This design was run with a modified .lib file in place of the original IHP SG13G2 PDK's. Gate delays, capacitances and power were changed (see the excerpt below), so these are not the results of the original IHP SG13G2. The PDK's .lef, .gds and wire RC files are unchanged.

**src/rtl/toggle_event_collector.sv**
```systemverilog
// Per-bit toggle event collector: detects rising and falling edges on a monitored bus,
// keeps a sticky coverage bitmap with a population count, and dumps the bitmap over a handshake.
module toggle_event_collector #(
  parameter  int WIDTH      = 65,
  parameter  int FIRST_ONLY = 1,
  parameter  int DUMP_W     = 32,
  localparam int NPTS       = 2 * WIDTH,
  localparam int NWORDS     = (NPTS + DUMP_W - 1) / DUMP_W,
  localparam int CW         = $clog2(NPTS + 1),
  localparam int IW         = (NWORDS > 1) ? $clog2(NWORDS) : 1
) (
  input  logic              clock,
  input  logic              reset,
  input  logic              en,
  input  logic              clear,
  input  logic [WIDTH-1:0]  sample,
  output logic [NPTS-1:0]   valid,
  output logic [CW-1:0]     covered_cnt,
  input  logic              dump_req,
  output logic              dump_valid,
  input  logic              dump_ready,
  output logic [DUMP_W-1:0] dump_data,
  output logic              dump_last,
  output logic              dump_busy
);

  typedef enum logic {IDLE, SEND} state_t;

  state_t              state_q, state_d;
  logic [WIDTH-1:0]    prev_q, prev_d;
  logic                primed_q, primed_d;
  logic [NPTS-1:0]     bitmap_q, bitmap_d;
  logic [NPTS-1:0]     valid_q, valid_d;
  logic [CW-1:0]       cnt_q, cnt_d;
  logic [IW-1:0]       idx_q, idx_d;
  logic [DUMP_W-1:0]   data_q, data_d;
  logic                last_q, last_d;

  logic [NPTS-1:0]     raw;
  logic [NPTS-1:0]     new_pts;
  logic [CW-1:0]       cnt_add;
  logic [NWORDS*DUMP_W-1:0] bm_pad;
  logic [IW-1:0]       nxt_idx;
  logic [DUMP_W-1:0]   nxt_word;

  // Event detection, sticky bitmap and coverage count
  always_comb begin
    raw     = '0;
    cnt_add = '0;
    if (primed_q && en && !clear) begin
      for (int unsigned i = 0; i < WIDTH; i++) begin
        raw[2*i]   = !prev_q[i] &&  sample[i];
        raw[2*i+1] =  prev_q[i] && !sample[i];
      end
    end
    new_pts = raw & ~bitmap_q;
    for (int unsigned i = 0; i < NPTS; i++) begin
      cnt_add = cnt_add + CW'(new_pts[i]);
    end
    prev_d   = sample;
    primed_d = !clear;
    if (clear) begin
      valid_d  = '0;
      bitmap_d = '0;
      cnt_d    = '0;
    end else begin
      valid_d  = (FIRST_ONLY != 0) ? new_pts : raw;
      bitmap_d = bitmap_q | raw;
      cnt_d    = cnt_q + cnt_add;
    end
  end

  // Beat selection: word 0 when starting from IDLE, otherwise the word after the current one
  always_comb begin
    bm_pad = '0;
    bm_pad[NPTS-1:0] = bitmap_q;
    if (state_q == IDLE || idx_q == IW'(NWORDS - 1)) begin
      nxt_idx = (state_q == IDLE) ? '0 : idx_q;
    end else begin
      nxt_idx = idx_q + IW'(1);
    end
    nxt_word = bm_pad[int'(nxt_idx)*DUMP_W +: DUMP_W];
  end

  // Dump FSM next state and beat registers
  always_comb begin
    state_d = state_q;
    idx_d   = idx_q;
    data_d  = data_q;
    last_d  = last_q;
    if (clear) begin
      state_d = IDLE;
      idx_d   = '0;
      data_d  = '0;
      last_d  = 1'b0;
    end else begin
      case (state_q)
        IDLE: begin
          if (dump_req) begin
            state_d = SEND;
            idx_d   = nxt_idx;
            data_d  = nxt_word;
            last_d  = (nxt_idx == IW'(NWORDS - 1));
          end
        end
        SEND: begin
          if (dump_ready) begin
            if (last_q) begin
              state_d = IDLE;
              idx_d   = '0;
              data_d  = '0;
              last_d  = 1'b0;
            end else begin
              idx_d  = nxt_idx;
              data_d = nxt_word;
              last_d = (nxt_idx == IW'(NWORDS - 1));
            end
          end
        end
        default: state_d = IDLE;
      endcase
    end
  end

  always_ff @(posedge clock) begin
    if (!reset) begin
      state_q  <= IDLE;
      prev_q   <= '0;
      primed_q <= 1'b0;
      bitmap_q <= '0;
      valid_q  <= '0;
      cnt_q    <= '0;
      idx_q    <= '0;
      data_q   <= '0;
      last_q   <= 1'b0;
    end else begin
      state_q  <= state_d;
      prev_q   <= prev_d;
      primed_q <= primed_d;
      bitmap_q <= bitmap_d;
      valid_q  <= valid_d;
      cnt_q    <= cnt_d;
      idx_q    <= idx_d;
      data_q   <= data_d;
      last_q   <= last_d;
    end
  end

  always_comb begin
    dump_valid  = (state_q == SEND);
    dump_busy   = (state_q == SEND);
    dump_data   = data_q;
    dump_last   = last_q;
    valid       = valid_q;
    covered_cnt = cnt_q;
  end

endmodule
```
**config.mk**
```make
export PLATFORM = ihp-sg13g2
export DESIGN_NAME = toggle_event_collector
export DESIGN_NICKNAME = d
export VERILOG_FILES = /design/src/rtl/toggle_event_collector.sv
export SDC_FILE = /design/constraint.sdc
export NUM_CORES = 1
export LEC_CHECK = 0
export BUFFER_PORTS_ARGS = -buffer_cell sg13g2_buf_2
export CORE_ASPECT_RATIO = 0.75
export CORE_UTILIZATION = 35
export CTS_CLUSTER_SIZE = 7
export DETAILED_ROUTE_END_ITERATION = 7
export GPL_TIMING_DRIVEN = 0
export HOLD_SLACK_MARGIN = 0.08
export LIB_FILES = /design/modified/sg13g2_stdcell_typ_1p20V_25C.lib
export SYNTH_ARGS = -nofsm -noshare
export SYNTH_HDL_FRONTEND = slang
export SYNTH_SLANG_ARGS = --single-unit
```
**constraint.sdc**
```tcl
create_clock -name clock -period 8.2 [get_ports clock]
set_clock_uncertainty 0.15 [all_clocks]
set_input_delay 0.82 -clock clock [delete_from_list [all_inputs] [get_ports clock]]
set_output_delay 0.82 -clock clock [all_outputs]
set_load 0.02 [all_outputs]
```
**ihp-sg13g2_excerpts/config.mk**
```make
# Excerpt of ihp-sg13g2/config.mk
# A value set with ?= is a default, which the design's own settings replace.
export DONT_USE_CELLS += \
sg13g2_lgcp_1 \
sg13g2_sighold \
sg13g2_slgcp_1 \
sg13g2_dfrbp_2
export MIN_ROUTING_LAYER    ?= Metal2
export MAX_ROUTING_LAYER    ?= Metal5
```
**ihp-sg13g2_excerpts/tech.lef**
```lef
# Excerpt of ihp-sg13g2/lef/sg13g2_tech.lef
LAYER Metal2
  TYPE ROUTING ;
  DIRECTION VERTICAL ;
  PITCH 0.48 ;
  WIDTH 0.20 ;
END Metal2
LAYER Metal3
  TYPE ROUTING ;
  DIRECTION HORIZONTAL ;
  PITCH 0.42 ;
  WIDTH 0.20 ;
END Metal3
LAYER Metal4
  TYPE ROUTING ;
  DIRECTION VERTICAL ;
  PITCH 0.48 ;
  WIDTH 0.20 ;
END Metal4
LAYER Metal5
  TYPE ROUTING ;
  DIRECTION HORIZONTAL ;
  PITCH 0.42 ;
  WIDTH 0.20 ;
END Metal5
# Excerpt of ihp-sg13g2/lef/sg13g2_stdcell.lef
SITE CoreSite
  CLASS CORE ;
  SIZE 0.48 BY 3.78 ;
END CoreSite
```
**ihp-sg13g2_excerpts/setRC.tcl**
```tcl
# Excerpt of ihp-sg13g2/setRC.tcl
# Resistance in kohm and capacitance in pF, per um of wire. Final timing uses extracted values instead.
set_layer_rc -layer Metal2 -resistance 2.53519E-03 -capacitance 1.69121E-04
set_layer_rc -layer Metal3 -resistance 1.54329E-03 -capacitance 1.82832E-04
set_layer_rc -layer Metal4 -resistance 6.31424E-04 -capacitance 1.66454E-04
set_layer_rc -layer Metal5 -resistance 6.84051E-04 -capacitance 8.57431E-05
set_wire_rc -signal -resistance 2.07259E-03 -capacitance 1.73072E-04
set_wire_rc -clock -resistance 2.48603E-03 -capacitance 1.44812E-04
```
**ihp-sg13g2_excerpts/modified/cells.lib**
```liberty
/* Modified .lib (not the original IHP SG13G2 values) */
/* Excerpt of the modified library that the flow read. Cells: for some kinds of gate, the type with
   the most instances after synthesis (run 1). It also covers part of the worst setup path after
   layout (run 1). Some of that path's arcs have their delay table, with only the index points near
   the path's slews and loads. Where several tables fit an arc's edges, the slowest sets its delay;
   tables that set no delay on this path are left out. Further tables are examples, with their first
   few index points only. Other cells, attributes and tables are omitted. */
/* /design/modified/sg13g2_stdcell_typ_1p20V_25C.lib (modified) */
library (sg13g2_stdcell_typ_1p20V_25C) {
  delay_model : table_lookup;
  capacitive_load_unit (1,pf);
  leakage_power_unit : "1pW";
  time_unit : "1ns";
  voltage_unit : "1V";
  input_threshold_pct_fall : 50;
  input_threshold_pct_rise : 50;
  nom_voltage : 1.2;
  output_threshold_pct_fall : 50;
  output_threshold_pct_rise : 50;
  slew_lower_threshold_pct_fall : 20;
  slew_lower_threshold_pct_rise : 20;
  slew_upper_threshold_pct_fall : 80;
  slew_upper_threshold_pct_rise : 80;
  power_lut_template (POWER_7x7ds1) {
    variable_1 : input_transition_time;
    variable_2 : total_output_net_capacitance;
  }
  lu_table_template (TIMING_DELAY_7x7ds1) {
    variable_1 : input_net_transition;
    variable_2 : total_output_net_capacitance;
  }
  power_lut_template (passive_POWER_7x1ds1) {
    variable_1 : input_transition_time;
  }
  cell (sg13g2_a21oi_1) {
    area : 9.072;
    cell_leakage_power : 87.0025;
    pin (Y) {
      direction : "output";
      function : "!((A1*A2)+B1)";
      max_capacitance : 0.3;
    }
    pin (A1) {
      direction : "input";
      capacitance : 0.00367698;
    }
    pin (A2) {
      direction : "input";
      capacitance : 0.00372038;
    }
    pin (B1) {
      direction : "input";
      capacitance : 0.00351151;
    }
  }
  cell (sg13g2_a21oi_2) {
    area : 14.5152;
    pin (Y) {
      direction : "output";
      function : "!((A1*A2)+B1)";
      max_capacitance : 0.6;
      timing () {
        related_pin : "A1";
        timing_sense : negative_unate;
        timing_type : combinational;
        cell_fall (TIMING_DELAY_7x7ds1) {
          index_1 ("0.0966, 0.174");
          index_2 ("0.001, 0.0468");
          values ( \
            "0.0458812, 0.126475", \
            "0.058079, 0.152992" \
          );
        }
      }
    }
    pin (A1) {
      direction : "input";
      capacitance : 0.00709191;
    }
    pin (A2) {
      direction : "input";
      capacitance : 0.00741794;
    }
    pin (B1) {
      direction : "input";
      capacitance : 0.00688093;
    }
  }
  cell (sg13g2_and2_1) {
    area : 9.072;
    cell_leakage_power : 61.9245;
    pin (X) {
      direction : "output";
      function : "(A*B)";
      max_capacitance : 0.3;
      timing () {
        related_pin : "A";
        timing_sense : positive_unate;
        timing_type : combinational;
        cell_rise (TIMING_DELAY_7x7ds1) {
          index_1 ("0.0186, 0.0966");
          index_2 ("0.001, 0.0234");
          values ( \
            "0.0358006, 0.0729443", \
            "0.0531831, 0.0908523" \
          );
        }
      }
    }
    pin (A) {
      direction : "input";
      capacitance : 0.00264426;
    }
    pin (B) {
      direction : "input";
      capacitance : 0.00263756;
    }
  }
  cell (sg13g2_buf_1) {
    area : 7.2576;
    cell_leakage_power : 79.4282;
    pin (X) {
      direction : "output";
      function : "A";
      max_capacitance : 0.3;
    }
    pin (A) {
      direction : "input";
      capacitance : 0.0026708;
    }
  }
  cell (sg13g2_buf_2) {
    area : 9.072;
    pin (X) {
      direction : "output";
      function : "A";
      max_capacitance : 0.6;
      timing () {
        related_pin : "A";
        timing_sense : positive_unate;
        timing_type : combinational;
        cell_rise (TIMING_DELAY_7x7ds1) {
          index_1 ("0.0186, 0.0966, 0.174");
          index_2 ("0.001, 0.0468, 0.078");
          values ( \
            "0.0291555, 0.065625, 0.0883828", \
            "0.0486244, 0.085656, 0.108389", \
            "0.0612212, 0.0990231, 0.121791" \
          );
        }
      }
    }
    pin (A) {
      direction : "input";
      capacitance : 0.00309073;
    }
  }
  cell (sg13g2_dfrbpq_1) {
    area : 48.9888;
    cell_leakage_power : 265.468;
    pin (Q) {
      direction : "output";
      function : "IQ";
      max_capacitance : 0.3;
      timing () {
        related_pin : "CLK";
        timing_sense : non_unate;
        timing_type : rising_edge;
        cell_rise (TIMING_DELAY_7x7ds1) {
          index_1 ("0.0186, 0.0966");
          index_2 ("0.001, 0.0234");
          values ( \
            "0.104729, 0.148443", \
            "0.129902, 0.174" \
          );
        }
      }
    }
    pin (CLK) {
      direction : "input";
      capacitance : 0.00384986;
      internal_power () {
        rise_power (passive_POWER_7x1ds1) {
          index_1 ("0.0186, 0.0966");
          values ( \
            "0.0142504, 0.013752" \
          );
        }
      }
    }
    pin (D) {
      direction : "input";
      capacitance : 0.00197327;
    }
    pin (RESET_B) {
      direction : "input";
      capacitance : 0.00707046;
    }
    ff (IQ,IQN) {
      clear : "RESET_B'";
      clocked_on : "CLK";
      next_state : "D";
    }
  }
  cell (sg13g2_inv_1) {
    area : 5.4432;
    cell_leakage_power : 33.3917;
    pin (Y) {
      direction : "output";
      function : "!(A)";
      max_capacitance : 0.3;
      timing () {
        related_pin : "A";
        timing_sense : negative_unate;
        timing_type : combinational;
        cell_rise (TIMING_DELAY_7x7ds1) {
          index_1 ("0.0186, 0.0966");
          index_2 ("0.001, 0.0234");
          values ( \
            "0.0100767, 0.0415995", \
            "0.0195184, 0.0624157" \
          );
        }
      }
    }
    pin (A) {
      direction : "input";
      capacitance : 0.00398576;
    }
  }
  cell (sg13g2_mux4_1) {
    area : 38.1024;
    cell_leakage_power : 195.29;
    pin (X) {
      direction : "output";
      function : "(A0*(!S0*!S1))+(A1*(S0*!S1))+(A2*(!S0*S1))+(A3*(S0*S1))";
      max_capacitance : 0.3;
      timing () {
        related_pin : "A0";
        timing_sense : positive_unate;
        timing_type : combinational;
        cell_rise (TIMING_DELAY_7x7ds1) {
          index_1 ("0.0186, 0.0966, 0.174");
          index_2 ("0.001, 0.0234, 0.039");
          values ( \
            "0.0769961, 0.121618, 0.1468", \
            "0.0954498, 0.140147, 0.165338", \
            "0.110882, 0.15611, 0.181313" \
          );
        }
      }
    }
    pin (A0) {
      direction : "input";
      capacitance : 0.00361712;
    }
    pin (A1) {
      direction : "input";
      capacitance : 0.00358766;
    }
    pin (A2) {
      direction : "input";
      capacitance : 0.00361537;
    }
    pin (A3) {
      direction : "input";
      capacitance : 0.00369565;
    }
    pin (S0) {
      direction : "input";
      capacitance : 0.0107234;
    }
    pin (S1) {
      direction : "input";
      capacitance : 0.00652346;
    }
  }
  cell (sg13g2_nand2_1) {
    area : 7.2576;
    cell_leakage_power : 44.6851;
    pin (Y) {
      direction : "output";
      function : "!(A*B)";
      max_capacitance : 0.3;
    }
    pin (A) {
      direction : "input";
      capacitance : 0.00366513;
    }
    pin (B) {
      direction : "input";
      capacitance : 0.00378221;
    }
  }
  cell (sg13g2_nand3b_1) {
    area : 12.7008;
    pin (Y) {
      direction : "output";
      function : "!(!A_N*B*C)";
      max_capacitance : 0.3;
      timing () {
        related_pin : "A_N";
        timing_sense : positive_unate;
        timing_type : combinational;
        cell_rise (TIMING_DELAY_7x7ds1) {
          index_1 ("0.0186, 0.0966");
          index_2 ("0.001, 0.0234, 0.039");
          values ( \
            "0.0494171, 0.10755, 0.146549", \
            "0.0795123, 0.138215, 0.177345" \
          );
        }
      }
    }
    pin (A_N) {
      direction : "input";
      capacitance : 0.00282265;
    }
    pin (B) {
      direction : "input";
      capacitance : 0.00377582;
    }
    pin (C) {
      direction : "input";
      capacitance : 0.0037971;
    }
  }
  cell (sg13g2_nor2_1) {
    area : 7.2576;
    cell_leakage_power : 34.8279;
    pin (Y) {
      direction : "output";
      function : "!(A+B)";
      max_capacitance : 0.3;
      internal_power () {
        related_pin : "B";
        rise_power (POWER_7x7ds1) {
          index_1 ("0.0186, 0.0966");
          index_2 ("0.001, 0.0234");
          values ( \
            "0.00240467, 0.00285444", \
            "0.00231487, 0.00258177" \
          );
        }
      }
    }
    pin (A) {
      direction : "input";
      capacitance : 0.0035576;
    }
    pin (B) {
      direction : "input";
      capacitance : 0.0034153;
    }
  }
  cell (sg13g2_nor4_2) {
    area : 21.7728;
    pin (Y) {
      direction : "output";
      function : "!(A+B+C+D)";
      max_capacitance : 0.6;
      timing () {
        related_pin : "A";
        timing_sense : negative_unate;
        timing_type : combinational;
        cell_rise (TIMING_DELAY_7x7ds1) {
          index_1 ("0.0186, 0.0966");
          index_2 ("0.001, 0.0468");
          values ( \
            "0.0700585, 0.243252", \
            "0.0860958, 0.259636" \
          );
        }
      }
    }
    pin (A) {
      direction : "input";
      capacitance : 0.00673789;
    }
    pin (B) {
      direction : "input";
      capacitance : 0.00668908;
    }
    pin (C) {
      direction : "input";
      capacitance : 0.00663631;
    }
    pin (D) {
      direction : "input";
      capacitance : 0.00647474;
    }
  }
  cell (sg13g2_o21ai_1) {
    area : 9.072;
    cell_leakage_power : 59.5208;
    pin (Y) {
      direction : "output";
      function : "!((A1+A2)*B1)";
      max_capacitance : 0.3;
      timing () {
        related_pin : "A1";
        timing_sense : negative_unate;
        timing_type : combinational;
        cell_rise (TIMING_DELAY_7x7ds1) {
          index_1 ("0.0186, 0.0966");
          index_2 ("0.001, 0.0234");
          values ( \
            "0.0474575, 0.158775", \
            "0.0676973, 0.181783" \
          );
        }
      }
    }
    pin (A1) {
      direction : "input";
      capacitance : 0.00370871;
    }
    pin (A2) {
      direction : "input";
      capacitance : 0.00367466;
    }
    pin (B1) {
      direction : "input";
      capacitance : 0.00353059;
    }
  }
  cell (sg13g2_or2_1) {
    area : 9.072;
    cell_leakage_power : 85.0223;
    pin (X) {
      direction : "output";
      function : "(A+B)";
      max_capacitance : 0.3;
      timing () {
        related_pin : "A";
        timing_sense : positive_unate;
        timing_type : combinational;
        cell_rise (TIMING_DELAY_7x7ds1) {
          index_1 ("0.0186, 0.0966");
          index_2 ("0.001, 0.0234, 0.039");
          values ( \
            "0.028747, 0.0623939, 0.0845447", \
            "0.0477005, 0.0816143, 0.103792" \
          );
        }
      }
    }
    pin (A) {
      direction : "input";
      capacitance : 0.00288844;
    }
    pin (B) {
      direction : "input";
      capacitance : 0.00268763;
    }
  }
  cell (sg13g2_tiehi) {
    area : 7.2576;
    cell_leakage_power : 43.5496;
    pin (L_HI) {
      direction : "output";
      function : "1";
    }
  }
  cell (sg13g2_xnor2_1) {
    area : 14.5152;
    cell_leakage_power : 107.122;
    pin (Y) {
      direction : "output";
      function : "!(A^B)";
      max_capacitance : 0.3;
      internal_power () {
        related_pin : "B";
        rise_power (POWER_7x7ds1) {
          index_1 ("0.0186, 0.0966, 0.174");
          index_2 ("0.001, 0.0234");
          values ( \
            "0.013682, 0.0136252", \
            "0.013102, 0.0133732", \
            "0.0131116, 0.0133972" \
          );
        }
      }
    }
    pin (A) {
      direction : "input";
      capacitance : 0.00708346;
    }
    pin (B) {
      direction : "input";
      capacitance : 0.00641127;
    }
  }
  cell (sg13g2_xor2_1) {
    area : 14.5152;
    pin (X) {
      direction : "output";
      function : "(A^B)";
      max_capacitance : 0.3;
      timing () {
        related_pin : "B";
        timing_sense : positive_unate;
        timing_type : combinational;
        when : "!A";
        cell_rise (TIMING_DELAY_7x7ds1) {
          index_1 ("0.0966, 0.174, 0.3294");
          index_2 ("0.001, 0.0234, 0.039");
          values ( \
            "0.0944966, 0.210784, 0.290549", \
            "0.113447, 0.229802, 0.309556", \
            "0.141425, 0.258065, 0.33801" \
          );
        }
      }
    }
    pin (A) {
      direction : "input";
      capacitance : 0.00723904;
    }
    pin (B) {
      direction : "input";
      capacitance : 0.00647087;
    }
  }
}
```
# results with the modified .lib
Yosys cells after proc, flatten, opt, wreduce, memory -nomap -nowiden

Index checks and enable logic that the tools add are counted.

Bits of input ports: 71
Output and inout bits: 173
Logic and storage cells: 435
Flip-flop bits (word level): 371

Multiplexer cells: 19
Equality and inequality tests: 4
Bitwise logic cells: 5
Shift-type cells: 1
Add/sub/neg operators: 131
Reduce and logical (&&, ||, !) cells: 266

Operators by type and width:

| cell                                        | number |
|---|---|
| adder 8 x 1 -> 8 bit                        | 122 |
| indexed part select 160 x 9 -> 32 bit       | 1 |
| logical AND 1 bit                           | 132 |
| zero test 1 bit                             | 131 |
| AND 130 bit                                 | 1 |
| two-way mux 130 bit                         | 1 |
| NOT 130 bit                                 | 1 |
| bitwise OR 130 bit                          | 1 |
| two-way mux 32 bit                          | 3 |
| case mux 32 bit (2 select lines)            | 1 |
| two-way mux 3 bit                           | 5 |
| adder 7 x 1 -> 8 bit                        | 1 |
| adder 8 bit                                 | 1 |
| adder 6 x 1 -> 7 bit                        | 1 |
| adder 5 x 1 -> 6 bit                        | 1 |
| equality test 3 bit, second input constant  | 2 |
| two-way mux 1 bit                           | 6 |
| case mux 3 bit (2 select lines)             | 1 |
| adder 4 x 1 -> 5 bit                        | 1 |
| adder 3 x 1 -> 4 bit                        | 1 |
| != test 2 bit, second input constant        | 2 |
| case mux 1 bit (2 select lines)             | 2 |
| adder 2 x 1 -> 3 bit                        | 1 |
| adder 3 x 1 -> 3 bit, second input constant | 1 |
| other kinds (5)                             | 6 |

Logic depth before layout (Yosys ltp)

Gate-level depths: netlist (run 1).

Word-level depth: 134
Gate-level depth with buffers: 33
Mapped depth without buffers: 25

Worst setup path after synthesis (run 1)

OpenSTA, ideal clock, no wires.

Path type: input-to-reg
Start point: input clear
End point: register cnt_q[7] (netlist: covered_cnt[7])
Path slack: 4.133 ns
Cell stages on the path: 29
Data required time: 7.971 ns
Data arrival time: 3.838 ns
Cells stage by stage: nand3b_1 -> buf_4 -> buf_4 -> buf_4 -> buf_4 -> nor4_1 -> xnor2_1 -> xnor2_1 -> xor2_1 -> nand2_1 -> a21oi_1 -> xor2_1 -> xnor2_1 -> xnor2_1 -> xnor2_1 -> xnor2_1 -> xor2_1 -> xor2_1 -> xnor2_1 -> buf_4 -> a221oi_1 -> nand4_1 -> a21oi_2 -> a21oi_2 -> nor3_2 -> nor3_1 -> nor4_2 -> xnor2_1 -> nor2_1

Cells in the longest elaborated chain, start to end: 134
Elaborated cells on any way between the ends: 135
Classes of those cells: 130 x add/sub; 1 x mux; 1 x bitwise; 3 x reduce/logical

RTL lines:

| element                              | RTL line | RTL |
|---|---|---|
| start: declaration                   | 15       | `input logic clear,` |
| zero test 1 bit                      | 50       | `if (primed_q && en && !clear) begin` |
| logical AND 1 bit                    | 50       |  |
| two-way mux 130 bit                  | 50       |  |
| AND 130 bit                          | 56       | `new_pts = raw & ~bitmap_q;` |
| adder 1 x 1 -> 2 bit                 | 58       | `cnt_add = cnt_add + CW'(new_pts[i]);` |
| adder 2 x 1 -> 3 bit                 | 58       |  |
| adder 3 x 1 -> 4 bit                 | 58       |  |
| adder 4 x 1 -> 5 bit                 | 58       |  |
| adder 5 x 1 -> 6 bit                 | 58       |  |
| adder 6 x 1 -> 7 bit                 | 58       |  |
| adder 7 x 1 -> 8 bit                 | 58       |  |
| adder 8 x 1 -> 8 bit (122 in series) | 58       |  |
| adder 8 bit                          | 69       | `cnt_d = cnt_q + cnt_add;` |
| end signal: assignment               | 142      | `cnt_q <= cnt_d;` |
| end: declaration                     | 34       | `logic [CW-1:0] cnt_q, cnt_d;` |

Parallel ways exist; a longest one is shown, timed or not.
A chain may end at the register's enable or synchronous reset.

Worst setup path after layout (run 1)

Same ends and word-level chain as after synthesis.

Use of the excerpt's cells after synthesis (run 1)

Instances and area:

| library cell                  | number | area of all instances (um^2) |
|---|---|---|
| nor2_1                        | 451    | 3273.2 |
| dfrbpq_1                      | 371    | 18174.8 |
| xnor2_1                       | 211    | 3062.7 |
| and2_1                        | 182    | 1651.1 |
| buf_1                         | 142    | 1030.6 |
| nand2_1                       | 121    | 878.2 |
| a21oi_1                       | 111    | 1007.0 |
| o21ai_1                       | 107    | 970.7 |
| inv_1                         | 98     | 533.4 |
| xor2_1                        | 55     | 798.3 |
| mux4_1                        | 32     | 1219.3 |
| or2_1                         | 32     | 290.3 |
| nor4_2                        | 28     | 609.6 |
| nand3b_1                      | 10     | 127.0 |
| buf_2                         | 7      | 63.5 |
| a21oi_2                       | 5      | 72.6 |
| tiehi                         | 1      | 7.3 |
| types not in the excerpt (18) | 527    | 5555.6 |
| total                         | 2491   | 39325.2 |

Slew, load and delay along the final worst setup path (run 1)

With extracted wires. A load is pins plus wire; the timer also models wire resistance, so a delay can differ from the table's value at that load.

Path type: input-to-reg
Arrival at the input port: 0.8200 ns

Arcs:

| library cell      | arc      | edges        | wire delay to the input (ns) | input slew (ns) | load capacitance (pF) | cell delay (ns) |
|---|---|---|---|---|---|---|
| buf_2             | A to X   | rise to rise | 0.0000                       | 0.0001          | 0.0456                | 0.0586 |
| nand3b_1          | A_N to Y | rise to rise | 0.0010                       | 0.0529          | 0.0061                | 0.0758 |
| buf_4             | A to X   | rise to rise | 0.0001                       | 0.0406          | 0.0295                | 0.0545 |
| buf_1             | A to X   | rise to rise | 0.0002                       | 0.0236          | 0.1302                | 0.2128 |
| buf_4             | A to X   | rise to rise | 0.0079                       | 0.2753          | 0.0766                | 0.1221 |
| buf_1             | A to X   | rise to rise | 0.0008                       | 0.0514          | 0.1055                | 0.1827 |
| buf_4             | A to X   | rise to rise | 0.0073                       | 0.2238          | 0.0396                | 0.0982 |
| buf_1             | A to X   | rise to rise | 0.0002                       | 0.0319          | 0.0993                | 0.1705 |
| buf_4             | A to X   | rise to rise | 0.0002                       | 0.2105          | 0.0444                | 0.0982 |
| buf_1             | A to X   | rise to rise | 0.0002                       | 0.0339          | 0.1052                | 0.1790 |
| buf_1             | A to X   | rise to rise | 0.0075                       | 0.2232          | 0.0244                | 0.0953 |
| buf_1             | A to X   | rise to rise | 0.0003                       | 0.0555          | 0.1046                | 0.1835 |
| [... 17 more ...] | n/a      | n/a          | n/a                          | n/a             | n/a                   | n/a |
| xor2_1            | B to X   | rise to rise | 0.0004                       | 0.0970          | 0.0173                | 0.1791 |
| xnor2_1           | A to Y   | rise to fall | 0.0001                       | 0.1584          | 0.0052                | 0.1012 |
| buf_4             | A to X   | fall to fall | 0.0000                       | 0.0553          | 0.0407                | 0.0559 |
| a221oi_1          | B2 to Y  | fall to rise | 0.0002                       | 0.0235          | 0.0045                | 0.1008 |
| nand4_1           | D to Y   | rise to fall | 0.0000                       | 0.0890          | 0.0094                | 0.1567 |
| a21oi_2           | A2 to Y  | fall to rise | 0.0001                       | 0.1231          | 0.0298                | 0.1256 |
| a21oi_2           | A1 to Y  | rise to fall | 0.0004                       | 0.1076          | 0.0124                | 0.0681 |
| nor3_2            | B to Y   | fall to rise | 0.0001                       | 0.0478          | 0.0207                | 0.1024 |
| nor3_1            | B to Y   | rise to fall | 0.0002                       | 0.1027          | 0.0077                | 0.0488 |
| nor4_2            | A to Y   | fall to rise | 0.0000                       | 0.0311          | 0.0083                | 0.1003 |
| xnor2_1           | A to Y   | rise to rise | 0.0001                       | 0.0822          | 0.0041                | 0.0958 |
| nor2_1            | B to Y   | rise to fall | 0.0000                       | 0.0658          | 0.0033                | 0.0262 |

Data arrival time: 5.9067 ns
Data required time: 8.1216 ns
Path slack: 2.2149 ns

# results with the modified .lib
==> out/results.tsv, run 1 <==
metric	value	unit
I/O Buffers	242	
fin. max-slew vios	0	
worst min path class	reg -> reg	
total power draw	6030	uW
chip width	422	microns
total track usage	11.2	%
CTS max path bufs	3	
Reg2Reg Depth	40	
max-capacitance violation count	0	
wire per inst	35.7	microns
H-tree levels	3	
critical path peak fanout	8	
reg2reg end	covered_cnt[7]	
CP max stage delay	0.24	ns
chip height	325	microns
share of layout cells above drive strength 1	10.8	%
Cells after Synth	2491	
initial antenna violation count	2	
Final period util	73.0	%
Metal2 Wirelength	57300	microns
Metal4 WL	5210	microns
DR DRC count	0	
DR vias	20114	
Routed Antenna Nets	0	
CTS tree	built	
hpwl dp	99100	microns
violation count after the first detailed-route iteration	1366	
gr ovfl total	0	
Compound-Gate Fraction of Synth Area	8.34	%
vias per cell	5.93	
most frequent cells in the layout	451 x nor2_1, 371 x dfrbpq_1, 371 x tiehi	
CTS Buf Count	62	
crit-path most repeated cell	buf_1	
DIE AREA	137000	sq um
I/O pin total	244	
CTS Sinks	371	
Final nets	3462	
worst r2r src	primed_q	
CP startpoint	clear	
critical path class	in -> reg	
vias in the first global route	19597	
placed cell count	3192	
RSZ-0062 raised after global routing	false	
main combinational cell family by area after synthesis	simple AND/OR/NAND/NOR gates	
Peak Freq	0.167	GHz
Worst EP arrival	5.91	ns
Setup crit start kind	input pin	
Initial DRT Pass Iterations	5	
reg2reg setup slack	2.86	ns
Max IR drop VDD	0.00504	V
first-pass GRT wire length	167000	microns
Setup-failing EPs final	0	
Initial Util	35.4	%
Post-Route WL	121000	microns
Final Hold Fails	0	
Root Driver	buf_16	
diode count	0	
XOR/XNOR Fraction of Synth Area	9.82	%
Post-Synthesis Cell Area	39300	sq um
crit path time final	5.99	ns
Post-CTS Resized	0	
WL Metal3	58200	microns
WP data required	8.12	ns
sequential element share of the synthesized area	46.2	%
setup TNS	0	ns
mux cell area share after synthesis	3.47	%
final non-filler cell total	3392	
worst-margin pin slew	0.705	ns
P&R area growth vs syn	27.2	%
max-fanout violation count	0	
largest area contributor in the netlist	dfrbpq_1	
Site Rows	76	
# Post-CTS Setup Buffers	0	
CP Capture Point	covered_cnt[7]	
pwr dens	121	nW/um^2
largest net degree at the start of global routing	9	
Seq cells post-synth	371	
min-delay src	prev_q[10]	
Clock transition at path regs	0.01	ns
Critical Path End Type	flip-flop	
most common cell after layout, fill and taps aside	nor2_1	
routability cong.	0.509	
max_slew headroom	71.9	%
synth top area cells	dfrbpq_1 46%, nor2_1 8.3%, xnor2_1 7.8%	
Unique masters post-synth	35	
status	completed	
Yosys top cell area share	46.2	%
YS warnings	1	
Simple-Gate Fraction of Synth Area	27.7	%
Syn Area/Cell	15.8	sq um
core area	111000	sq um
Lkg Pwr	2.96	uW
Slowest cell on crit path	xor2_1	
worst skew pair latency	0.15	ns
tap cells	0	
## state kept, by name, summed over array words and instances (netlist names)
signal,flops
dump_busy,1
dump_last,1
prev_q,65
covered_cnt,8
valid,130
idx_q,3
bitmap_q,130
dump_data,32
primed_q,1
## synth_stat cells (all sizes together)
cell and instances:
nand4 20, buf 157, or4 4, mux4 32, a21oi 116, nor2b 83, o21ai 107, and4 10
xnor2 211, or3 12, a221oi 21, mux2 8, dfrbpq 371, nand3 23, nand2 122, nor4 67
nand2b 69, tiehi 1, and2 182, xor2 55, or2 32, nor2 454, inv 98, nor3 129
a22oi 50, a21o 30, and3 17, nand3b 10
## area by class of cell
type,count,area (sq um)
tie,371,2690
multi-input combinational,1864,19400
timing repair buffer,466,5050
sequential,371,18200
buffer,157,1210
clock buffer,65,2950
fill,6700,61000
inverter,98,533
## logic make-up (layout without fill, tap and decap cells)
logic type                count (synthesis)  count (layout)
muxes                                    40              40
buffers and inverters                   255             786
and+or+nand+nor                        1234            1234
AOI/OAI and AO/OA                       324             324
other                                     1             371
xor gates and xnor gates                266             266
DFF                                     371             371
## power breakdown
part | internal [uW] | total, uW | switching [uW]
Clock | 1470 | 2190 | 714
Combinational | 262 | 614 | 352
Sequential | 3210 | 3230 | 15.3
Total | 4950 | 6030 | 1080
## per-stage QoR
| stage | instance area [sq um] | util, % | hold WS (ns) | worst slack, ns |
|---|---|---|---|---|
| floorplan | 42000 | - | 0.0245 | 4.13 |
| global placement | 44200 | 39.8 | 0.0406 | 3.02 |
| detailed placement | 44900 | 40.4 | 0.0458 | 2.17 |
| CTS | 50000 | 45.0 | 0.0800 | 2.37 |
| global route | 50000 | 45.0 | 0.0914 | 2.00 |
| finish | 50000 | 45.0 | 0.0792 | 2.21 |
## worst min path at each step
| stage | slack (ns) | cells after the start | to |
|---|---|---|---|
| after floorplan | 0.02 | 1 | valid[92] |
| after global placement | 0.04 | 2 | bitmap_q[109] |
| after detailed placement | 0.05 | 2 | bitmap_q[124] |
| after CTS | 0.08 | 2 | bitmap_q[35] |
| after global routing | 0.09 | 2 | bitmap_q[101] |
| final | 0.08 | 4 | bitmap_q[21] |
## critical path, delay by kind of cell
| family | cells | cell delay (ns) |
|---|---|---|
| buf+inv | 19 | 2.28 |
| simple gates | 9 | 0.81 |
| xor+xnor | 9 | 1.62 |
| compound gates | 4 | 0.35 |
## layer usage
metal | global-route usage, % | share of wire [%] | vias up
Metal1 | - | - | 10054
Metal2 | 25.0 | 47 | 9392
Metal3 | 19.8 | 48 | 643
Metal4 | 0.229 | 4.3 | 25
Metal5 | 0.0644 | 0.37 | -
## timing repair
action | in CTS | in global routing
setup endpoints to repair | 0 | 0
hold buffers | 135 | 0
endpoints found under the hold margin | 130 | 0
Note: power is estimated with default switching activity, not from simulation.
==> run 2: changes to the inputs <==
Settings changed: ABC_AREA set to 1.
Clock period 8.2 ns to 4.8 ns, I/O delays scaled along.
# results with the modified .lib
==> run 2 against run 1 <==
First-iteration DRC count is 0.44% lower. Die area is 1.7% higher. Wire length is 3.4% lower. Via count is 5.6% higher. Clock-buffer cell count stayed put. Utilization is 0.14 points higher. Largest power group unchanged. Critical path depth is 12 higher. Non-clock buffer count is 18 lower. Sequential power is 71% higher.
==> out/results.tsv, run 2 <==
metric	value	unit	change
status	completed		unchanged
gr ovfl total	0		unchanged
Initial DRT Pass Iterations	5		unchanged
largest area contributor in the netlist	dfrbpq_1		unchanged
Switching Share	17.4	%	was 17.9%
max-fanout violation count	0		unchanged
P&R area growth vs syn	28.1	%	was 27.2%
Lkg Pwr	3.01	uW	was 2.96 uW
Setup crit start kind	input pin		unchanged
Max IR drop VDD	0.00400	V	was 0.00504 V
RSZ-0062 raised after global routing	false		unchanged
filler cell count in the final layout	6930		was 6,700
Setup-failing EPs final	0		unchanged
critical path class	in -> reg		unchanged
crit-path most repeated cell	nor2b_2		was buf_1
synth top area cells	dfrbpq_1 45%, nor2_1 12%, inv_1 6.2%		was dfrbpq_1 46%, nor2_1 8.3%, xnor2_1 7.8%
CP max stage delay	0.18	ns	was 0.24 ns
setup TNS	0	ns	unchanged
total internal power	8280	uW	was 4950 uW
worst min path class	reg -> reg		unchanged
pwr dens	195	nW/um^2	was 121 nW/um^2
max-capacitance violation count	0		unchanged
Synth top cells by count	641 x nor2_1, 458 x inv_1, 371 x dfrbpq_1		was 451 x nor2_1, 371 x dfrbpq_1, 211 x xnor2_1
violation count after the first detailed-route iteration	1360		was 1,366
fin. max-slew vios	0		unchanged
core area	114000	sq um	was 111,000 sq um
worst-margin pin slew	0.344	ns	was 0.705 ns
net switching power	1750	uW	was 1080 uW
most common cell in the netlist	nor2_1		unchanged
Worst EP arrival	4.54	ns	was 5.91 ns
CTS max path bufs	3		unchanged
Yosys top cell area share	45.4	%	was 46.2%
total track usage	10.6	%	was 11.2%
max_slew headroom	86.3	%	was 71.9%
tap cells	0		unchanged
vias in the first global route	20892		was 19,597
WP data required	4.72	ns	was 8.12 ns
largest net degree at the start of global routing	9		unchanged
Seq cells post-synth	371		unchanged
most frequent cells in the layout	641 x nor2_1, 458 x inv_1, 371 x dfrbpq_1, 371 x tiehi, 257 x a21oi_1		was 451 x nor2_1, 371 x dfrbpq_1, 371 x tiehi
Final period util	96.2	%	
Site Rows	77		was 76
wire per inst	30.7	microns	was 35.7 microns
I/O Buffers	243		was 242
Design Area, Final	51300	sq um	was 50,000 sq um
Unique masters post-synth	38		was 35
worst skew pair latency	0.15	ns	about the same
Root Driver	buf_16		unchanged
diode count	0		unchanged
DR vias	21247		was 20,114
final hold slack	0.0771	ns	was 0.0792 ns
CTS Buf Count	62		unchanged
Post-Route WL	117000	microns	was 121,000 microns
share of layout cells above drive strength 1	19.3	%	was 10.8%
Post-Synthesis Cell Area	40100	sq um	was 39,300 sq um
first-pass GRT wire length	164000	microns	was 167,000 microns
Syn Area/Cell	13.9	sq um	was 15.8 sq um
I/O pin total	244		unchanged
total power draw	10000	uW	was 6030 uW
critical path peak fanout	8		unchanged
CTS tree	built		unchanged
Initial Util	35.3	%	was 35.4%
Top FF cell, synth	dfrbpq_1		unchanged
fin util	45.2	%	was 45.0%
most common cell after layout, fill and taps aside	nor2_1		unchanged
Critical Path End Type	flip-flop		unchanged
H-tree levels	3		unchanged
vias per cell	5.58		was 5.93
Cells after Synth	2875		was 2,491
chip height	328	microns	was 325 microns
initial antenna violation count	3		was 2
crit path time final	4.62	ns	
Clock transition at path regs	0.01	ns	about the same
Peak Freq	0.217	GHz	
hpwl dp	96900	microns	was 99,100 microns
Routed Antenna Nets	0		unchanged
YS warnings	1		unchanged
CTS Sinks	371		unchanged
Seq pwr share	54.9	%	was 53.5%
Comb pwr share	7.9	%	was 10.2%
Final nets	3881		was 3,462
clock share of power	37.2	%	was 36.3%
placed cell areas	45600	sq um	was 44,900 sq um
DIE AREA	140000	sq um	was 137,000 sq um
Slowest cell on crit path	nor3_2		was xor2_1
chip width	426	microns	was 422 microns
sequential element share of the synthesized area	45.4	%	was 46.2%
DR DRC count	0		unchanged
Final Hold Fails	0		unchanged
routability cong.	0.526		was 0.509
[run 2: changes by cell type in the layout (fill, tap and decap cells not counted), sizes merged, moves of 40 or more]
cell,before,now
o21ai,107,16
nor2,454,829
inv,98,475
a21oi,116,260
buf,553,500
and2,182,68
nor3,129,374
xnor2,211,22
nand3,23,71
xor2,55,15
nand2b,69,3
nor4,67,19
[run 2: routing by layer]
| metal | routed length (microns) | global-route usage [%] |
|---|---|---|
| Metal2 | 56800 | 24.6 |
| Metal3 | 54100 | 18.2 |
| Metal4 | 6010 | 0.416 |
| Metal5 | 102 | 0 |
[run 2: timing repair]
action / CTS / global route
hold endpoints to repair: 172 / 0
setup endpoints to repair: 5 / 5
gates resized for setup: 3 / 3
pin swaps: 0 / 1
setup buffers: 2 / 1
hold buffers: 170 / 0
[run 2: stage by stage]
stage / setup slack, ns / cells
after floorplan: 1.76 / 3245
after global placement: 1.12 / 3488
after detailed placement: -0.445 / 3573
after CTS: 0.0652 / 3810
after global routing: 0.00194 / 3811
final: 0.183 / 3811
[run 2: final timing paths]
check	from	to	slack, ns	depth (start not counted)
setup reg to reg	primed_q	covered_cnt[7]	0.44	53
hold reg to reg	bitmap_q[52]	valid[52]	0.08	2
setup / recovery	clear	covered_cnt[7]	0.18	53
hold / removal	bitmap_q[52]	valid[52]	0.08	2
[run 2: cells by family (layout without fill, tap and decap cells)]
| group | after synthesis | in the layout | synth area share, % |
|---|---|---|---|
| AOI/OAI and AO/OA | 314 | 314 | 7.34 |
| xor gates and xnor gates | 37 | 37 | 1.34 |
| buffers and inverters | 579 | 1145 | 9.27 |
| DFF | 371 | 371 | 45.4 |
| other | 1 | 371 | 0.0181 |
| and+or+nand+nor | 1573 | 1573 | 36.7 |
[run 2: power groups by stage]
stage | Sequential (uW) | Clock (uW) | Combinational [uW]
floorplan | 5530 | 0 | 550
global placement | 5530 | 0 | 722
detailed placement | 5530 | 0 | 760
CTS | 5510 | 3730 | 778
global route | 5510 | 3860 | 863
finish | 5510 | 3730 | 794
[run 2: layout make-up]
class                   count  area (sq um)  share of cell area (%)
plain buffers             104          1090                    2.12
flip-flops and latches    371         18200                    35.4
multi-input cells        1924         18200                    35.4
inverters                 475          2620                    5.11
repair buffers            501          5640                    11.0
clock buffers              65          2950                    5.74
tie cells                 371          2690                    5.25
[run 2: critical path, delay by kind of cell]
kind	cells	cell delay (ns)
buf+inv	23	2.07
simple gates	29	1.87
compound gates	1	0.05
